$ cat src/rtl/mem_stage_pkg.sv
// Shared definitions for the memory-access stage.
// Holds the operation encodings, the stage FSM state type and the data
// memory geometry. Imported by mem_addr_check and mem_access_stage.
package mem_stage_pkg;

  // Data memory geometry: 256 words of 32 bits, byte addressed.
  localparam int MEM_WORDS     = 256;
  localparam int MEM_ADDR_BITS = 10;

  typedef enum logic [1:0] {
    OP_PASS  = 2'b00,
    OP_LOAD  = 2'b01,
    OP_STORE = 2'b10,
    OP_RSVD  = 2'b11
  } op_t;

  typedef enum logic [1:0] {
    S_IDLE  = 2'd0,
    S_LOAD  = 2'd1,
    S_STORE = 2'd2,
    S_RESP  = 2'd3
  } state_t;

endpackage

$ cat src/rtl/mem_access_stage_if.sv
// Bundle of all non-clock signals of the memory-access stage.
//   in_*  : operation from execute (valid/ready)
//   mem_* : pins of the 256x32 data memory
//   wb_*  : writeback result (valid/ready)
// Modports:
//   slave  - the stage itself
//   master - the surrounding environment (execute, memory, writeback)
//
// Handshake rule for both in_* and wb_*: a transfer happens on the rising
// clock edge where valid and ready are both 1. A producer holds valid and its
// payload stable until that edge; ready may change freely.
interface mem_access_stage_if #(
  parameter int RD_BITS = 5
);
  logic               in_valid;
  logic               in_ready;
  logic [1:0]         in_op;
  logic               in_byte;
  logic [31:0]        in_addr;
  logic [31:0]        in_wdata;
  logic [RD_BITS-1:0] in_rd;

  logic [31:0]        mem_ad;
  logic [31:0]        mem_di;
  logic               mem_we;
  logic               mem_re;
  logic               mem_byte_l;
  logic               mem_byte_s;
  logic [31:0]        mem_do;

  logic               wb_valid;
  logic               wb_ready;
  logic               wb_we;
  logic [RD_BITS-1:0] wb_rd;
  logic [31:0]        wb_data;
  logic               wb_err;

  modport slave (
    input  in_valid, in_op, in_byte, in_addr, in_wdata, in_rd,
    output in_ready,
    output mem_ad, mem_di, mem_we, mem_re, mem_byte_l, mem_byte_s,
    input  mem_do,
    output wb_valid, wb_we, wb_rd, wb_data, wb_err,
    input  wb_ready
  );

  modport master (
    output in_valid, in_op, in_byte, in_addr, in_wdata, in_rd,
    input  in_ready,
    input  mem_ad, mem_di, mem_we, mem_re, mem_byte_l, mem_byte_s,
    output mem_do,
    input  wb_valid, wb_we, wb_rd, wb_data, wb_err,
    output wb_ready
  );
endinterface

$ cat src/rtl/mem_addr_check.sv
// Combinational access-fault decode for one incoming operation.
// Ports:
//   op      in  operation code
//   byte_sz in  byte-sized access
//   addr    in  byte address
//   fault   out operation must not touch memory and reports wb_err
// Build option: MEM_ALIGN_CHECK_EN adds a fault for word loads/stores whose
// address is not word aligned. Without it the low two address bits are
// ignored, matching how the memory itself decodes the word index.
module mem_addr_check
  import mem_stage_pkg::*;
#(
  parameter int ADDR_BITS = MEM_ADDR_BITS
) (
  input  op_t         op,
  input  logic        byte_sz,
  input  logic [31:0] addr,
  output logic        fault
);

  logic mem_op;
  logic range_fault;
  logic align_fault;

  assign mem_op = (op == OP_LOAD) || (op == OP_STORE);

  // Pass ignores its address, so the range test only applies to real accesses.
  assign range_fault = mem_op && ((addr >> ADDR_BITS) != 32'd0);

`ifdef MEM_ALIGN_CHECK_EN
  assign align_fault = mem_op && !byte_sz && (addr[1:0] != 2'b00);
`else
  logic unused_align;
  assign unused_align = byte_sz;
  assign align_fault  = 1'b0;
`endif

  assign fault = (op == OP_RSVD) || range_fault || align_fault;

endmodule

$ cat src/rtl/mem_access_stage.sv
// Memory-access pipeline stage in front of the 256x32 data memory.
// Takes one operation at a time from execute (pass, load, store; word or
// byte), drives the memory pins, captures read data from the memory's
// negedge output and presents one writeback result per non-store operation.
// Ports:
//   clk       in  clock, all registers update on posedge
//   rst_n     in  asynchronous active-low reset
//   bus       --  mem_access_stage_if.slave (in_*, mem_*, wb_* signals)
//   dbg_state out current FSM state, for observation only
// Build option: MEM_ALIGN_CHECK_EN (see mem_addr_check).
module mem_access_stage
  import mem_stage_pkg::*;
#(
  parameter int ADDR_BITS = MEM_ADDR_BITS,
  parameter int RD_BITS   = 5
) (
  input  logic                clk,
  input  logic                rst_n,
  mem_access_stage_if.slave   bus,
  output state_t              dbg_state
);

  state_t state;
  op_t    op;
  logic   fault;
  logic   rd_nonzero;

  assign op         = op_t'(bus.in_op);
  assign rd_nonzero = (bus.in_rd != {RD_BITS{1'b0}});
  assign dbg_state  = state;

  // Accept only from IDLE; this is what limits throughput to one op per two cycles.
  assign bus.in_ready = (state == S_IDLE);

  mem_addr_check #(
    .ADDR_BITS (ADDR_BITS)
  ) u_check (
    .op      (op),
    .byte_sz (bus.in_byte),
    .addr    (bus.in_addr),
    .fault   (fault)
  );

  always_ff @(posedge clk or negedge rst_n) begin
    if (!rst_n) begin
      state          <= S_IDLE;
      bus.mem_ad     <= '0;
      bus.mem_di     <= '0;
      bus.mem_we     <= 1'b0;
      bus.mem_re     <= 1'b0;
      bus.mem_byte_l <= 1'b0;
      bus.mem_byte_s <= 1'b0;
      bus.wb_valid   <= 1'b0;
      bus.wb_we      <= 1'b0;
      bus.wb_rd      <= '0;
      bus.wb_data    <= '0;
      bus.wb_err     <= 1'b0;
    end else begin
      case (state)
        S_IDLE: begin
          if (bus.in_valid) begin
            if (fault) begin
              bus.wb_valid <= 1'b1;
              bus.wb_err   <= 1'b1;
              bus.wb_we    <= 1'b0;
              bus.wb_rd    <= bus.in_rd;
              bus.wb_data  <= '0;
              state        <= S_RESP;
            end else begin
              case (op)
                OP_LOAD: begin
                  bus.mem_ad     <= bus.in_addr;
                  bus.mem_re     <= 1'b1;
                  bus.mem_byte_l <= bus.in_byte;
                  bus.wb_err     <= 1'b0;
                  bus.wb_we      <= rd_nonzero;
                  bus.wb_rd      <= bus.in_rd;
                  state          <= S_LOAD;
                end
                OP_STORE: begin
                  bus.mem_ad     <= bus.in_addr;
                  bus.mem_di     <= bus.in_wdata;
                  bus.mem_we     <= 1'b1;
                  bus.mem_byte_s <= bus.in_byte;
                  state          <= S_STORE;
                end
                default: begin
                  // OP_PASS; OP_RSVD never gets here because it always faults.
                  bus.wb_valid <= 1'b1;
                  bus.wb_err   <= 1'b0;
                  bus.wb_we    <= rd_nonzero;
                  bus.wb_rd    <= bus.in_rd;
                  bus.wb_data  <= bus.in_wdata;
                  state        <= S_RESP;
                end
              endcase
            end
          end
        end
        S_LOAD: begin
          // mem_do settled on the preceding negedge; byte loads are already
          // zero-extended by the memory.
          bus.wb_data    <= bus.mem_do;
          bus.wb_valid   <= 1'b1;
          bus.mem_re     <= 1'b0;
          bus.mem_byte_l <= 1'b0;
          state          <= S_RESP;
        end
        S_STORE: begin
          // The memory writes on this edge; only the strobes are dropped,
          // address and data keep their last value.
          bus.mem_we     <= 1'b0;
          bus.mem_byte_s <= 1'b0;
          state          <= S_IDLE;
        end
        S_RESP: begin
          if (bus.wb_ready) begin
            bus.wb_valid <= 1'b0;
            state        <= S_IDLE;
          end
        end
        default: state <= S_IDLE;
      endcase
    end
  end

endmodule

$ cat src/flat_wrapper.sv
// flat-port wrapper written by rule: the top's interface ports become plain ports
module mem_access_stage_flat import mem_stage_pkg::*;
#(
  parameter int ADDR_BITS = MEM_ADDR_BITS,
  parameter int RD_BITS   = 5
)
  (clk, rst_n, dbg_state, bus_in_valid, bus_in_op, bus_in_byte, bus_in_addr, bus_in_wdata, bus_in_rd, bus_in_ready, bus_mem_ad, bus_mem_di, bus_mem_we, bus_mem_re, bus_mem_byte_l, bus_mem_byte_s, bus_mem_do, bus_wb_valid, bus_wb_we, bus_wb_rd, bus_wb_data, bus_wb_err, bus_wb_ready);
  mem_access_stage_if #(.RD_BITS(RD_BITS)) bus_i ();
  input  logic clk;
  input  logic rst_n;
  output state_t dbg_state;
  input wire logic [$bits(bus_i.in_valid)-1:0] bus_in_valid;
  input wire logic [$bits(bus_i.in_op)-1:0] bus_in_op;
  input wire logic [$bits(bus_i.in_byte)-1:0] bus_in_byte;
  input wire logic [$bits(bus_i.in_addr)-1:0] bus_in_addr;
  input wire logic [$bits(bus_i.in_wdata)-1:0] bus_in_wdata;
  input wire logic [$bits(bus_i.in_rd)-1:0] bus_in_rd;
  output wire logic [$bits(bus_i.in_ready)-1:0] bus_in_ready;
  output wire logic [$bits(bus_i.mem_ad)-1:0] bus_mem_ad;
  output wire logic [$bits(bus_i.mem_di)-1:0] bus_mem_di;
  output wire logic [$bits(bus_i.mem_we)-1:0] bus_mem_we;
  output wire logic [$bits(bus_i.mem_re)-1:0] bus_mem_re;
  output wire logic [$bits(bus_i.mem_byte_l)-1:0] bus_mem_byte_l;
  output wire logic [$bits(bus_i.mem_byte_s)-1:0] bus_mem_byte_s;
  input wire logic [$bits(bus_i.mem_do)-1:0] bus_mem_do;
  output wire logic [$bits(bus_i.wb_valid)-1:0] bus_wb_valid;
  output wire logic [$bits(bus_i.wb_we)-1:0] bus_wb_we;
  output wire logic [$bits(bus_i.wb_rd)-1:0] bus_wb_rd;
  output wire logic [$bits(bus_i.wb_data)-1:0] bus_wb_data;
  output wire logic [$bits(bus_i.wb_err)-1:0] bus_wb_err;
  input wire logic [$bits(bus_i.wb_ready)-1:0] bus_wb_ready;
  assign bus_i.in_valid = bus_in_valid;
  assign bus_i.in_op = bus_in_op;
  assign bus_i.in_byte = bus_in_byte;
  assign bus_i.in_addr = bus_in_addr;
  assign bus_i.in_wdata = bus_in_wdata;
  assign bus_i.in_rd = bus_in_rd;
  assign bus_in_ready = bus_i.in_ready;
  assign bus_mem_ad = bus_i.mem_ad;
  assign bus_mem_di = bus_i.mem_di;
  assign bus_mem_we = bus_i.mem_we;
  assign bus_mem_re = bus_i.mem_re;
  assign bus_mem_byte_l = bus_i.mem_byte_l;
  assign bus_mem_byte_s = bus_i.mem_byte_s;
  assign bus_i.mem_do = bus_mem_do;
  assign bus_wb_valid = bus_i.wb_valid;
  assign bus_wb_we = bus_i.wb_we;
  assign bus_wb_rd = bus_i.wb_rd;
  assign bus_wb_data = bus_i.wb_data;
  assign bus_wb_err = bus_i.wb_err;
  assign bus_i.wb_ready = bus_wb_ready;
  mem_access_stage #(.ADDR_BITS(ADDR_BITS), .RD_BITS(RD_BITS)) u_core (.clk(clk), .rst_n(rst_n), .bus(bus_i), .dbg_state(dbg_state));
endmodule
$ cat config.mk
export PLATFORM = asap7
export DESIGN_NAME = mem_access_stage_flat
export DESIGN_NICKNAME = d
export VERILOG_FILES = /design/src/rtl/mem_stage_pkg.sv /design/src/rtl/mem_access_stage_if.sv /design/src/rtl/mem_addr_check.sv /design/src/rtl/mem_access_stage.sv /design/src/flat_wrapper.sv
export SDC_FILE = /design/constraint.sdc
export NUM_CORES = 1
export LEC_CHECK = 0
export ABC_CLOCK_PERIOD_IN_PS = 623
export BUFFER_PORTS_ARGS = -buffer_cell BUFx2_ASAP7_75t_R
export CAP_MARGIN = 10
export CORE_AREA = 2 2 18.8 19
export CORNER = BC
export CTS_CLUSTER_SIZE = 16
export DETAILED_ROUTE_END_ITERATION = 8
export DIE_AREA = 0 0 20.8 21
export PLACE_DENSITY = 0.58
export RECOVER_POWER = 100
export SLEW_MARGIN = 20
export SYNTH_ARGS = -nofsm -noshare
export SYNTH_HDL_FRONTEND = slang
export SYNTH_HIERARCHICAL = 1
export SYNTH_MINIMUM_KEEP_SIZE = 0
export SYNTH_SLANG_ARGS = --single-unit
$ cat constraint.sdc
# times in ps, capacitances in fF
create_clock -name clk -period 623 [get_ports clk]
set_input_delay 0 -clock clk [delete_from_list [all_inputs] [get_ports clk]]
set_output_delay 0 -clock clk [all_outputs]
set_load 2 [all_outputs]
Yosys cells after proc, flatten, opt, wreduce, memory -nomap -nowiden
Index checks and enable logic that the tools add are counted.
- output and inout port bits: 111
- register bits: 110
- bits of input ports: 108
- bitwise logic cells: 1
- multiplexer cells: 36
- reduce and logical (&&, ||, !) cells: 18
- eq/ne operators: 13
- operators by type and width (operator ; count):
    two-way mux 32 bit ; 3
    case mux 32 bit (2 select lines) ; 1
    nonzero test 32 bit ; 1
    two-way mux 1 bit ; 20
    AND reduction 4 bit ; 5
    two-way mux 5 bit ; 2
    == test 2 bit, second input constant ; 4
    != test 2 bit, second input constant ; 4
    case mux 1 bit (2 select lines) ; 4
    case mux 2 bit (4 select lines) ; 1
    two-way mux 2 bit ; 3
    AND reduction 3 bit ; 2
    nonzero test 5 bit ; 1
    == test 2 x 1 -> 1 bit, second input constant ; 2
    != test 2 x 1 -> 1 bit, second input constant ; 2
    case mux 2 bit (2 select lines) ; 1
    nonzero test 2 bit ; 2
    != test 3 x 2 -> 1 bit, second input constant ; 1
    case mux 1 bit (3 select lines) ; 1
    nonzero test 3 bit ; 1
    logical NOT 2 bit ; 1
    logical OR 1 bit ; 2
    AND reduction 2 bit ; 1
    OR reduction 2 bit ; 1
    2 further kinds ; 2

Longest topological paths before layout
Gate-level depths: netlist of run 1.
- word-level depth: 7
- depth in mapped cells: 10
- gate-level depth less buffers: 8

Cells and area by module
Netlist of run 1, hierarchy kept.
- by module, submodules not included (module ; instances ; area an instance (µm²) ; cells each):
    mem_access_stage ; 1 ; 82.319 ; 567
    mem_addr_check ; 1 ; 0.846 ; 8

Worst setup path after synthesis of run 1
No wires, ideal clock.
- kind: in2reg
- start: in bus_in_addr[22]
- end: reg u_core/bus.mem_di[11] (netlist name)
- slack: 406.7 ps
- stages on the path: 9
- data arrival time: 201.7 ps
- buffers on the path: 2
- setup time: 14.6 ps
- data required time: 608.4 ps
- path through: OR4x1 OR5x1 OR3x1 MAJx2 NOR2x1 AND4x1 BUFx6f BUFx3 AO21x2
- word-level cells in the longest chain between the ends: 5
- ends and longest elaborated chain (element ; RTL line ; RTL):
    start, declared ; flat_wrapper.sv:15 ; input wire logic [$bits(bus_i.in_addr)-1:0] bus_in_addr;
    nonzero test 32 bit ; mem_addr_check.sv:28 ; assign range_fault = mem_op && ((addr >> ADDR_BITS) != 32'd0);
    logical AND 1 bit ; mem_addr_check.sv:28 ;
    logical OR 1 bit ; mem_addr_check.sv:38 ; assign fault = (op == OP_RSVD) || range_fault || align_fault;
    net u_core.fault ; mem_access_stage.sv:25 ; logic fault;
    inverter 1 bit (no source line) ; n/a ;
    AND reduction 4 bit (no source line) ; n/a ;
The timed path passes the listed nets, and every way through them passes these cells.
A chain may end at the register's enable or synchronous reset.

Worst setup path after layout of run 1
- start: reg u_core.state[1], in the netlist u_core/dbg_state[1]
- end: reg u_core/bus.wb_data[27] (netlist name)
- word-level cells in the longest chain between the ends: 3
- elaborated cells on any way between the ends: 7
- ends and longest elaborated chain (element ; RTL line ; RTL):
    start, declared ; mem_access_stage.sv:23 ; state_t state;
    start signal, assigned ; mem_access_stage.sv:46 ; state <= S_IDLE;
    start signal, assigned ; mem_access_stage.sv:68 ; state <= S_RESP;
    start signal, assigned ; mem_access_stage.sv:78 ; state <= S_LOAD;
    logical NOT 2 bit or == test 2 x 1 -> 1 bit (tied branches) ; mem_access_stage.sv:59 ; case (state)
    != test 3 x 2 -> 1 bit (no source line) (tied with other cells) ; n/a ;
    AND reduction 3 bit (no source line) ; n/a ;
Several ways; a longest one is shown, not always the timed one.

==> results_dict.tcl, run 1 <==
set metrics [dict create \
    seq_power_share_pct 33.6 \
    cts_tree "done" \
    viasPerCell 5.83 \
    vias 8359 \
    finalHoldViolCount 0 \
    drc 0 \
    p_int_uw 1050 \
    synth_area_um2 83.2 \
    wl_m3_um 1280 \
    drtPass1Iterations 4 \
    routed_wl_um 2780 \
    grt_overflow 0 \
    rows 62 \
    ys_seq_area_share_pct 50.1 \
    p_sw_uw 642 \
    diodes 0 \
    gp_congestion 0.542 \
    drive_gt1_share_pct 61.4 \
    cp-end-kind "flop" \
    avgSynthCellArea_um2 0.145 \
    clk_pin_slew_ps 27 \
    max-slew-margin-rel_pct -36.1 \
    dp.final_hpwl_um 1780 \
    h-tree-depth 3 \
    wl_m2_um 1040 \
    fin_tns_setup_ps 0 \
    nFillCells 1389 \
    die_w_um 20.8 \
    synth_cell_types 31 \
    fin_hold_ws_ps 5.73 \
    ys_ff_latch 110 \
    swShare_pct 38.0 \
    cts_made_buffers 9 \
    ys_warn_count 34 \
    violations "max-capacitance violations, max-slew violations" \
    placement.io_buffers 218 \
    min_path_type "input port to flop" \
    routedWlPerCell_um 1.94 \
    multiInputGateArea_um2 32.4 \
    start_kind "flop" \
    die_area_um2 437 \
    final.min_clock_period_ps 447 \
    post-route-period-util_pct 71.7 \
    syn_to_final_growth_pct 64.8 \
    cts_buffer_depth 2 \
    criticalPathCategory "flop to flop" \
    clkPwrFrac_pct 8.6 \
    setup_violations 0 \
    ant_nets 0 \
    clkLatencyLatePin_ps 51 \
    m4WireLength_um 363 \
    post-route-cell-area_um2 137 \
    grtUsageTotal_pct 6.82 \
    p_leak_uw 0.0710 \
    fin_skew_ps 3.56 \
    dp.cells 988 \
    rsz0062_at_grt "false" \
    final_common_cell "BUFx2" \
    arrival_ps 485 \
    synth_flop_cell "DFFASRHQNx1" \
    io_pins 219 \
    seq_area_um2 41.7 \
    outcome "complete, but fails checks" \
    ir_drop_mv 3.18 \
    drtIter0Drc 170 \
    clock-sinks 110 \
    grt_max_degree 111 \
    mostFrequentLayoutCells "BUFx2 (649), INVx1 (113), DFFASRHQNx1 (110), TIEHIx1 (110), OA21x2 (72)" \
    grt_pass1_vias 6892 \
    start_util_pct 29.7 \
    final_nets 1413 \
    combPwrFrac_pct 57.8 \
    worstPathRequired_ps 661 \
    cap_violations 2 \
    core_um2 280 \
    final_cells 1433 \
    grt_first_pass_wirelength_um 3800 \
    crit_path_max_fanout 37 \
    slew_violations 170 \
    worst_pin_slew_ps 435 \
    p_per_area_mw_per_mm2 12300 \
    syn_inst 575 \
    fmax_mhz 2240 \
    die_h_um 21 \
    cts_root_buffer "BUFx4" \
    async_reset_ff_share_pct 100 \
    place_area_um2 104 \
]
## through the flow
stage | total power [µW] | setup slack (ps) | utilization [%]
floorplan | 1100 | 407 | -
global placement | 1320 | 240 | 37.0
detailed placement | 1320 | 239 | 37.0
CTS | 1580 | 219 | 43.0
global route | 1760 | 159 | 48.9
finish | 1690 | 176 | 48.9
## registers in the layout, summed over array words and instances, names as in the netlist
name                   flops
u_core/bus.mem_ad         32
u_core/bus.mem_di         32
u_core/bus.wb_data        32
u_core/bus.wb_rd           5
u_core/dbg_state           2
u_core/bus.mem_byte_l      1
u_core/bus.mem_byte_s      1
u_core/bus.mem_re          1
u_core/bus.mem_we          1
u_core/bus.wb_err          1
u_core/bus.wb_valid        1
u_core/bus.wb_we           1
## final cells by class
type	instances	area share, %
Tap cell	124	2.64
Clock buffer	9	0.670
Multi-Input combinational cell	311	23.6
Inverter	113	3.61
Sequential cell	110	30.4
Clock inverter	6	0.926
Tie cell	110	3.51
Timing Repair Buffer	650	34.6
## repair_timing
| item | 4_1_cts | 5_1_grt |
|---|---|---|
| hold buffers | 202 | 226 |
| hold endpoints to repair | 220 | 155 |
| gates resized for setup | 0 | 0 |
| setup buffers | 0 | 0 |
## worst max-delay path: stages (launching register included)
cell and delay [ps]:
DFFASRHQNx1 69, INVx1 96, AO21x1 95, NOR2x2 105, AOI21x1 21, BUFx2 18
## cells in the mapped netlist, types with 3 or more instances
cell type      n  area, µm²
OR5x1          3      0.350
OA21x2        72       7.35
BUFx2         20       1.46
BUFx6f         5      0.729
AND2x2         3      0.262
NAND2x1       37       3.24
AO21x2        28       2.86
OR3x1          3      0.262
AND3x1         3      0.262
AOI21x1       67       7.81
OAI21x1        3      0.350
NOR2x1        35       3.06
DFFASRHQNx1  110       41.7
INVx1        111       4.86
OA211x2       33       3.85
OR4x1          4      0.408
BUFx12f        3      0.787
BUFx3         11      0.962
AO21x1         9      0.787
## cell families after synthesis
| logic type | count (synthesis) | share of synthesized area [%] |
|---|---|---|
| buffers and inverters | 153 | 10.9 |
| other | 1 | 0.0526 |
| adder cells (fa/ha/maj) | 1 | 0.158 |
| AO/OA/AOI/OAI | 214 | 28.0 |
| XOR/XNOR | 1 | 0.210 |
| flip-flops | 110 | 50.1 |
| AND/OR/NAND/NOR | 95 | 10.6 |
## metal layers
| metal | vias up | track usage [%] | part of all wire, % |
|---|---|---|---|
| M1 | 3203 | - | - |
| M2 | 4535 | 15.4 | 37 |
| M3 | 516 | 12.4 | 46 |
| M4 | 103 | 3.89 | 13 |
| M5 | 2 | 1.88 | 3.7 |
| M6 | 0 | 0 | 0 |
| M7 | - | 0 | 0 |
## final timing paths
kind                                     endpoint           startpoint  slack (ps)  cells after the start
max in group asynchronous   u_core/bus.mem_byte_s                rst_n         462                      6
min reg2reg                      u_core/bus.wb_we     u_core/bus.wb_we          40                      1
max                        u_core/bus.wb_data[27]  u_core/dbg_state[1]         176                      5
max reg2reg                u_core/bus.wb_data[27]  u_core/dbg_state[1]         176                      5
min in group asynchronous   u_core/bus.mem_di[20]                rst_n          59                      6
min                             u_core/bus.mem_re         bus_in_valid           6                      5
## power by group through the flow
stage / combinational [µW] / clock [µW] / sequential (µW)
global route: 1030 / 154 / 575
finish: 976 / 146 / 567
detailed placement: 751 / 0 / 571
global placement: 748 / 0 / 572
CTS: 872 / 149 / 564
floorplan: 552 / 0 / 548
Note: power is estimated with default switching activity, not from simulation.
==> run 2, diff against run 1 <==
ABC_AREA = 1   (was default)
ABC_CLOCK_PERIOD_IN_PS = 460   (was 623)
CORE_AREA = 2 2 20.3 20.5   (was 2 2 18.8 19)
DIE_AREA = 0 0 22.3 22.5   (was 0 0 20.8 21)
PLACE_DENSITY = 0.57   (was 0.58)
clock period = 460 ps   (was 623 ps; I/O delays follow)
==> run 2 against run 1 <==
The run ends with negative hold slack, max-capacitance violations, max-slew violations unresolved. Synthesized cell count is 34% higher. Die area increased by 15%. Clock skew shrank 0.12 ps. Global-route usage about the same. Utilization is 3.5 points lower. Cell count up 12%. Hold slack worse by 6.7 ps. First-iteration DRC count down 53%. Clock power up 44%. Clock-buffer cell count grew 3. Critical path depth grew 1. Register-to-register slack got worse by 80 ps.
==> results_dict.tcl, run 2 <==
set metrics [dict create \
    violations "negative hold slack, max-capacitance violations, max-slew violations" \
    utilization_pct 45.4 \
    cts_made_buffers 9 \
    ir_drop_mv 3.21 \
    clkLatencyLatePin_ps 50 \
    yosysTopAreaCellShare_pct 42.2 \
    p_per_area_mw_per_mm2 13300 \
    ys_seq_area_share_pct 42.2 \
    slew_violations 34 \
    h-tree-depth 3 \
    drtIter0Drc 80 \
    synth_flop_cell "DFFASRHQNx1" \
    final_common_cell "BUFx2" \
    rsz0062_at_grt "false" \
    drtPass1Iterations 4 \
    clk_pin_slew_ps 23 \
    grt_pass1_vias 7976 \
    final.min_clock_period_ps 364 \
    cts_tree "done" \
    min_path_type "input port to async pin" \
    mostFrequentLayoutCells "BUFx2 (606), NAND2x1 (279), INVx1 (153)" \
    ys_warn_count 34 \
    start_util_pct 30.0 \
    grt_first_pass_wirelength_um 4380 \
    dp.final_hpwl_um 1990 \
    core_um2 329 \
    synthTopCellsByCount "NAND2x1 (278), INVx1 (151), DFFASRHQNx1 (110)" \
    fin_tns_setup_ps 0 \
    fin_skew_ps 3.44 \
    arrival_ps 411 \
    viasPerCell 5.55 \
    cts_buffer_depth 2 \
    grt_max_degree 61 \
    die_h_um 22.5 \
    vias 8871 \
    outcome "complete, but fails checks" \
    worst_pin_slew_ps 367 \
    cts_root_buffer "BUFx4" \
    yosysTopAreaCell "DFFASRHQNx1" \
    criticalPathCategory "flop to flop" \
    grt_overflow 0 \
    placement.io_buffers 218 \
    worstPathRequired_ps 508 \
    start_kind "flop" \
    syn_to_final_growth_pct 51.2 \
    ys_ff_latch 110 \
    rows 67 \
    routed_wl_um 2920 \
    async_reset_ff_share_pct 100 \
    routedWlPerCell_um 1.82 \
    synth_cell_types 25 \
    synth_area_um2 98.9 \
    cap_violations 1 \
    grtUsageTotal_pct 6.83 \
    finalHoldViolCount 1 \
    setup_violations 0 \
    syn_inst 770 \
    ys_top_cells_by_area "DFFASRHQNx1 (42%), NAND2x1 (25%), OAI21x1 (9.8%), INVx1 (6.7%), NAND3x1 (5.7%)" \
    max-slew-margin-rel_pct -14.7 \
    avgSynthCellArea_um2 0.128 \
    final_nets 1569 \
    fmax_mhz 2750 \
    diodes 0 \
    die_area_um2 502 \
    yosysMostFrequentCell "NAND2x1" \
    clock-sinks 110 \
    p_leak_uw 0.0774 \
    drc 0 \
    die_w_um 22.3 \
    gp_congestion 0.554 \
    fin_hold_ws_ps -0.997 \
    reg_top3 "u_core/bus.mem_ad x32, u_core/bus.mem_di x32, u_core/bus.wb_data x32" \
    crit_path_max_fanout 33 \
    drive_gt1_share_pct 43.0 \
    post-route-period-util_pct 79.1 \
    io_pins 219 \
    cp-end-kind "flop" \
    ant_nets 0 \
]
## run 2: changes by cell type after synthesis, moves of 28 or more
cell and change:
AO21x2 -28, AOI21x1 -63, INVx1 +40, NAND2x1 +241, NAND3x1 +34, OA211x2 -33
OA21x2 -72, OAI21x1 +80
## run 2: where the power goes
part | switching [µW] | internal [µW] | leakage [µW] | total, µW
clock | 121 | 89.2 | 0.00142 | 210
sequential | 58.9 | 540 | 0.0120 | 599
combinational | 682 | 505 | 0.0640 | 1190
## run 2: cell type report
cell class                      count  area, µm²
Sequential cell                   110       41.7
Clock inverter                      2      0.175
Tie cell                          110       4.81
Clock buffer                       12       1.56
Tap cell                          134       3.91
Timing Repair Buffer              610       44.6
Fill cell                        1783        180
Inverter                          155       6.87
Multi-Input combinational cell    465       45.9
## run 2: kinds of logic (layout without fill, tap and decap cells)
group                     count (synthesis)  in the layout  share of synthesized area (%)
and+or+nand+nor                         372            372                           35.7
other                                     1            110                         0.0442
xor gates and xnor gates                  2              2                          0.324
AOI/OAI and AO/OA                        91             91                           10.6
buffers and inverters                   194            779                           11.2
DFF                                     110            110                           42.2
## run 2: critical path, stage by stage, from the launching register on
cell,delay (ps)
DFFASRHQNx1,81
NAND3x1,36
NOR2x1,114
NAND3x1,45
BUFx2,21
NAND2x1,5
BUFx2,13
## run 2: timing repair
action,in CTS,in global routing
hold buffers,244,138
gates resized for setup,0,0
endpoints found under the hold margin,159,89
endpoints found under the setup margin,0,0
setup buffers,0,0
## run 2: metrics by stage
stage	area [µm²]	power [µW]	setup WS, ps	instances
3_3_place_gp	120	1620	163	1202
5_1_grt	150	2090	91.0	1598
2_1_floorplan	104	1360	280	879
6_report	150	2000	96.1	1598
3_5_place_dp	120	1620	165	1202
4_1_cts	140	1960	175	1460
## run 2: path summary, 6_finish.rpt
path,start,end,slack [ps],cells after the start
hold reg to reg,u_core/bus.mem_we,u_core/bus.mem_we,39,1
setup reg to reg,u_core/dbg_state[0],u_core/bus.mem_ad[24],96,6
hold / removal,rst_n,u_core/bus.wb_data[12],-1,4
setup / recovery,u_core/dbg_state[0],u_core/bus.mem_ad[24],96,6
min in group clk,bus_mem_do[12],u_core/bus.wb_data[12],2,7
max in group asynchronous,rst_n,u_core/bus.mem_di[26],321,5
## run 2: routing by layer
metal / share of wire, % / wire length, µm / GRT usage [%]
M2: 39 / 1130 / 14.5
M3: 47 / 1360 / 12.9
M4: 10 / 297 / 3.86
M5: 4.4 / 127 / 2.27
M6: 0 / 0 / 0
M7: 0 / 0 / 0
==> run 3, diff against run 2 <==
ABC_CLOCK_PERIOD_IN_PS = 320   (was 460)
PLACE_DENSITY = 0.59   (was 0.57)
clock period = 320 ps   (was 460 ps; I/O delays follow)
==> run 3 against run 2 <==
The flow now finishes without violations. Worst setup slack got worse by 55 ps. Fmax increased by 30%. Cell count increased by 1.0%. Critical path type unchanged. Largest power group unchanged.
==> results_dict.tcl, run 3 (synthesis gave the netlist of run 2 again) <==
set metrics [dict create \
    outcome "complete, no violations" \
    setup_violations 0 \
    max-slew-margin-rel_pct 39.5 \
    grt_max_degree 58 \
    diodes 0 \
    p_leak_uw 0.0791 \
    min-delay-start "bus_in_valid" \
    final.min_clock_period_ps 279 \
    setup_slack_ps 41.1 \
    clock-sinks 110 \
    slowest_delay_ps 80 \
    start_util_pct 30.0 \
    finalHoldViolCount 0 \
    worst_pin_slew_ps 194 \
    die_w_um 22.3 \
    rr_startpoint "u_core/dbg_state[0]" \
    cts_buffer_depth 2 \
    clkPwrFrac_pct 10.6 \
    multiInputGateArea_um2 46.0 \
    mostFrequentLayoutCells "BUFx2 (614), NAND2x1 (279), INVx1 (153)" \
    final_common_cell "BUFx2" \
    fmax_mhz 3590 \
    clkLatencyLatePin_ps 51 \
    grt_overflow 0 \
    fin_skew_ps 3.60 \
    rows 67 \
    p_sw_uw 1250 \
    ir_drop_mv 3.83 \
    viasPerCell 5.49 \
    grtUsageTotal_pct 6.88 \
    drtIter0Drc 104 \
    swShare_pct 43.0 \
    p_int_uw 1660 \
    seq_area_um2 41.7 \
    final_nets 1584 \
    grt_first_pass_wirelength_um 4350 \
    dp.cells 1207 \
    min_path_type "input port to flop" \
    crit_path_max_fanout 32 \
    rsz0062_at_grt "false" \
    criticalPathCategory "flop to flop" \
    syn_to_final_growth_pct 52.9 \
    routed_wl_um 2970 \
    p_per_area_mw_per_mm2 19200 \
    p_total_uw 2910 \
    fin_tns_setup_ps 0 \
    cts_root_buffer "BUFx4" \
    ant_nets 0 \
    core_um2 329 \
    clk_pin_slew_ps 22 \
    arrival_ps 319 \
    dp_slack_ps 70.9 \
    cp-end-kind "flop" \
    holdPathEnd "u_core/bus.mem_byte_l" \
    cts_tree "done" \
    final_cells 1614 \
    reg_top3 "u_core/bus.mem_ad x32, u_core/bus.mem_di x32, u_core/bus.wb_data x32" \
    ctsResizeCount 0 \
    routedWlPerCell_um 1.84 \
    nFillCells 1753 \
    cap_violations 0 \
    r2r_setup_slack_ps 41 \
    drtPass1Iterations 4 \
    crit_slowest_cell "DFFASRHQNx1" \
    path_cells "NAND2x1, NOR2x1, NAND2x1, BUFx6f, NAND2x1, OAI21x1, BUFx2" \
    placement.io_buffers 218 \
    io_pins 219 \
    die_h_um 22.5 \
    h-tree-depth 3 \
    slew_violations 0 \
    start_kind "flop" \
    cpMostUsedCell "NAND2x1" \
    gp_congestion 0.550 \
    vias 8858 \
    die_area_um2 502 \
    combPwrFrac_pct 59.8 \
    r2r-end "u_core/bus.mem_di[5]" \
    cts_made_buffers 9 \
    drc 0 \
    seq_power_share_pct 29.5 \
    dp.final_hpwl_um 2030 \
    worstPathRequired_ps 361 \
    grt_pass1_vias 7879 \
    place_area_um2 121 \
    post-route-period-util_pct 87.1 \
    hold_depth 5 \
    drive_gt1_share_pct 43.6 \
    post-route-cell-area_um2 151 \
    r2r_cells 7 \
]
-- run 3: cell types whose count changed in the layout (fill, tap and decap cells not counted), sizes merged --
cell  delta
BUF     +16
-- run 3: worst max-delay path by stage --
stage	from	cells past startpoint	to	slack, ps
CTS	u_core/dbg_state[0]	7	u_core/bus.mem_ad[26]	64
floorplan	bus_in_addr[17]	11	u_core/bus.mem_ad[0]	140
detailed placement	bus_in_op[1]	12	u_core/bus.wb_data[29]	71
global route	u_core/dbg_state[0]	7	u_core/bus.mem_di[10]	36
global placement	bus_in_op[1]	12	u_core/bus.wb_data[6]	73
finish	u_core/dbg_state[0]	7	u_core/bus.mem_di[5]	41
-- run 3: repair_timing --
action | in CTS | in global routing
endpoints found under the setup margin | 0 | 0
setup buffers | 0 | 0
hold buffers | 248 | 144
hold endpoints to repair | 138 | 52
-- run 3: cell type report --
type	instances	share of cell area (%)
Tap cell	134	2.58
Tie cell	110	3.18
Timing Repair Buffer	625	30.5
Inverter	155	4.54
Sequential cell	110	27.6
Clock inverter	2	0.106
Clock buffer	13	1.11
Multi-Input combinational cell	465	30.4
-- run 3: per-layer routing --
layer	global-route usage, %	wire length, µm	vias up
M1	-	-	3554
M2	14.2	1110	4714
M3	13.1	1400	475
M4	4.04	321	115
M5	2.48	135	0
M6	0	0	0
M7	0	0	-
-- run 3: stage by stage --
stage | utilization (%) | hold WS (ps)
4_1_cts | 42.9 | -38.3
5_1_grt | 45.9 | -1.60
3_3_place_gp | 36.8 | 14.8
3_5_place_dp | 36.8 | 14.6
2_1_floorplan | - | -16.9
6_report | 45.9 | 2.19
-- run 3: critical path: cells and delay by family (launching register included) --
kind | cells | cell delay (ps)
and+or+nand+nor | 4 | 111
AOI/OAI and AO/OA | 1 | 8
DFF | 1 | 80
buffers and inverters | 2 | 42
-- run 3: power groups by stage --
stage | Combinational, µW | Clock (µW) | Sequential (µW)
2_1_floorplan | 1100 | 0 | 852
3_3_place_gp | 1460 | 0 | 876
3_5_place_dp | 1460 | 0 | 878
4_1_cts | 1660 | 317 | 863
5_1_grt | 1840 | 328 | 871
6_report | 1740 | 309 | 860
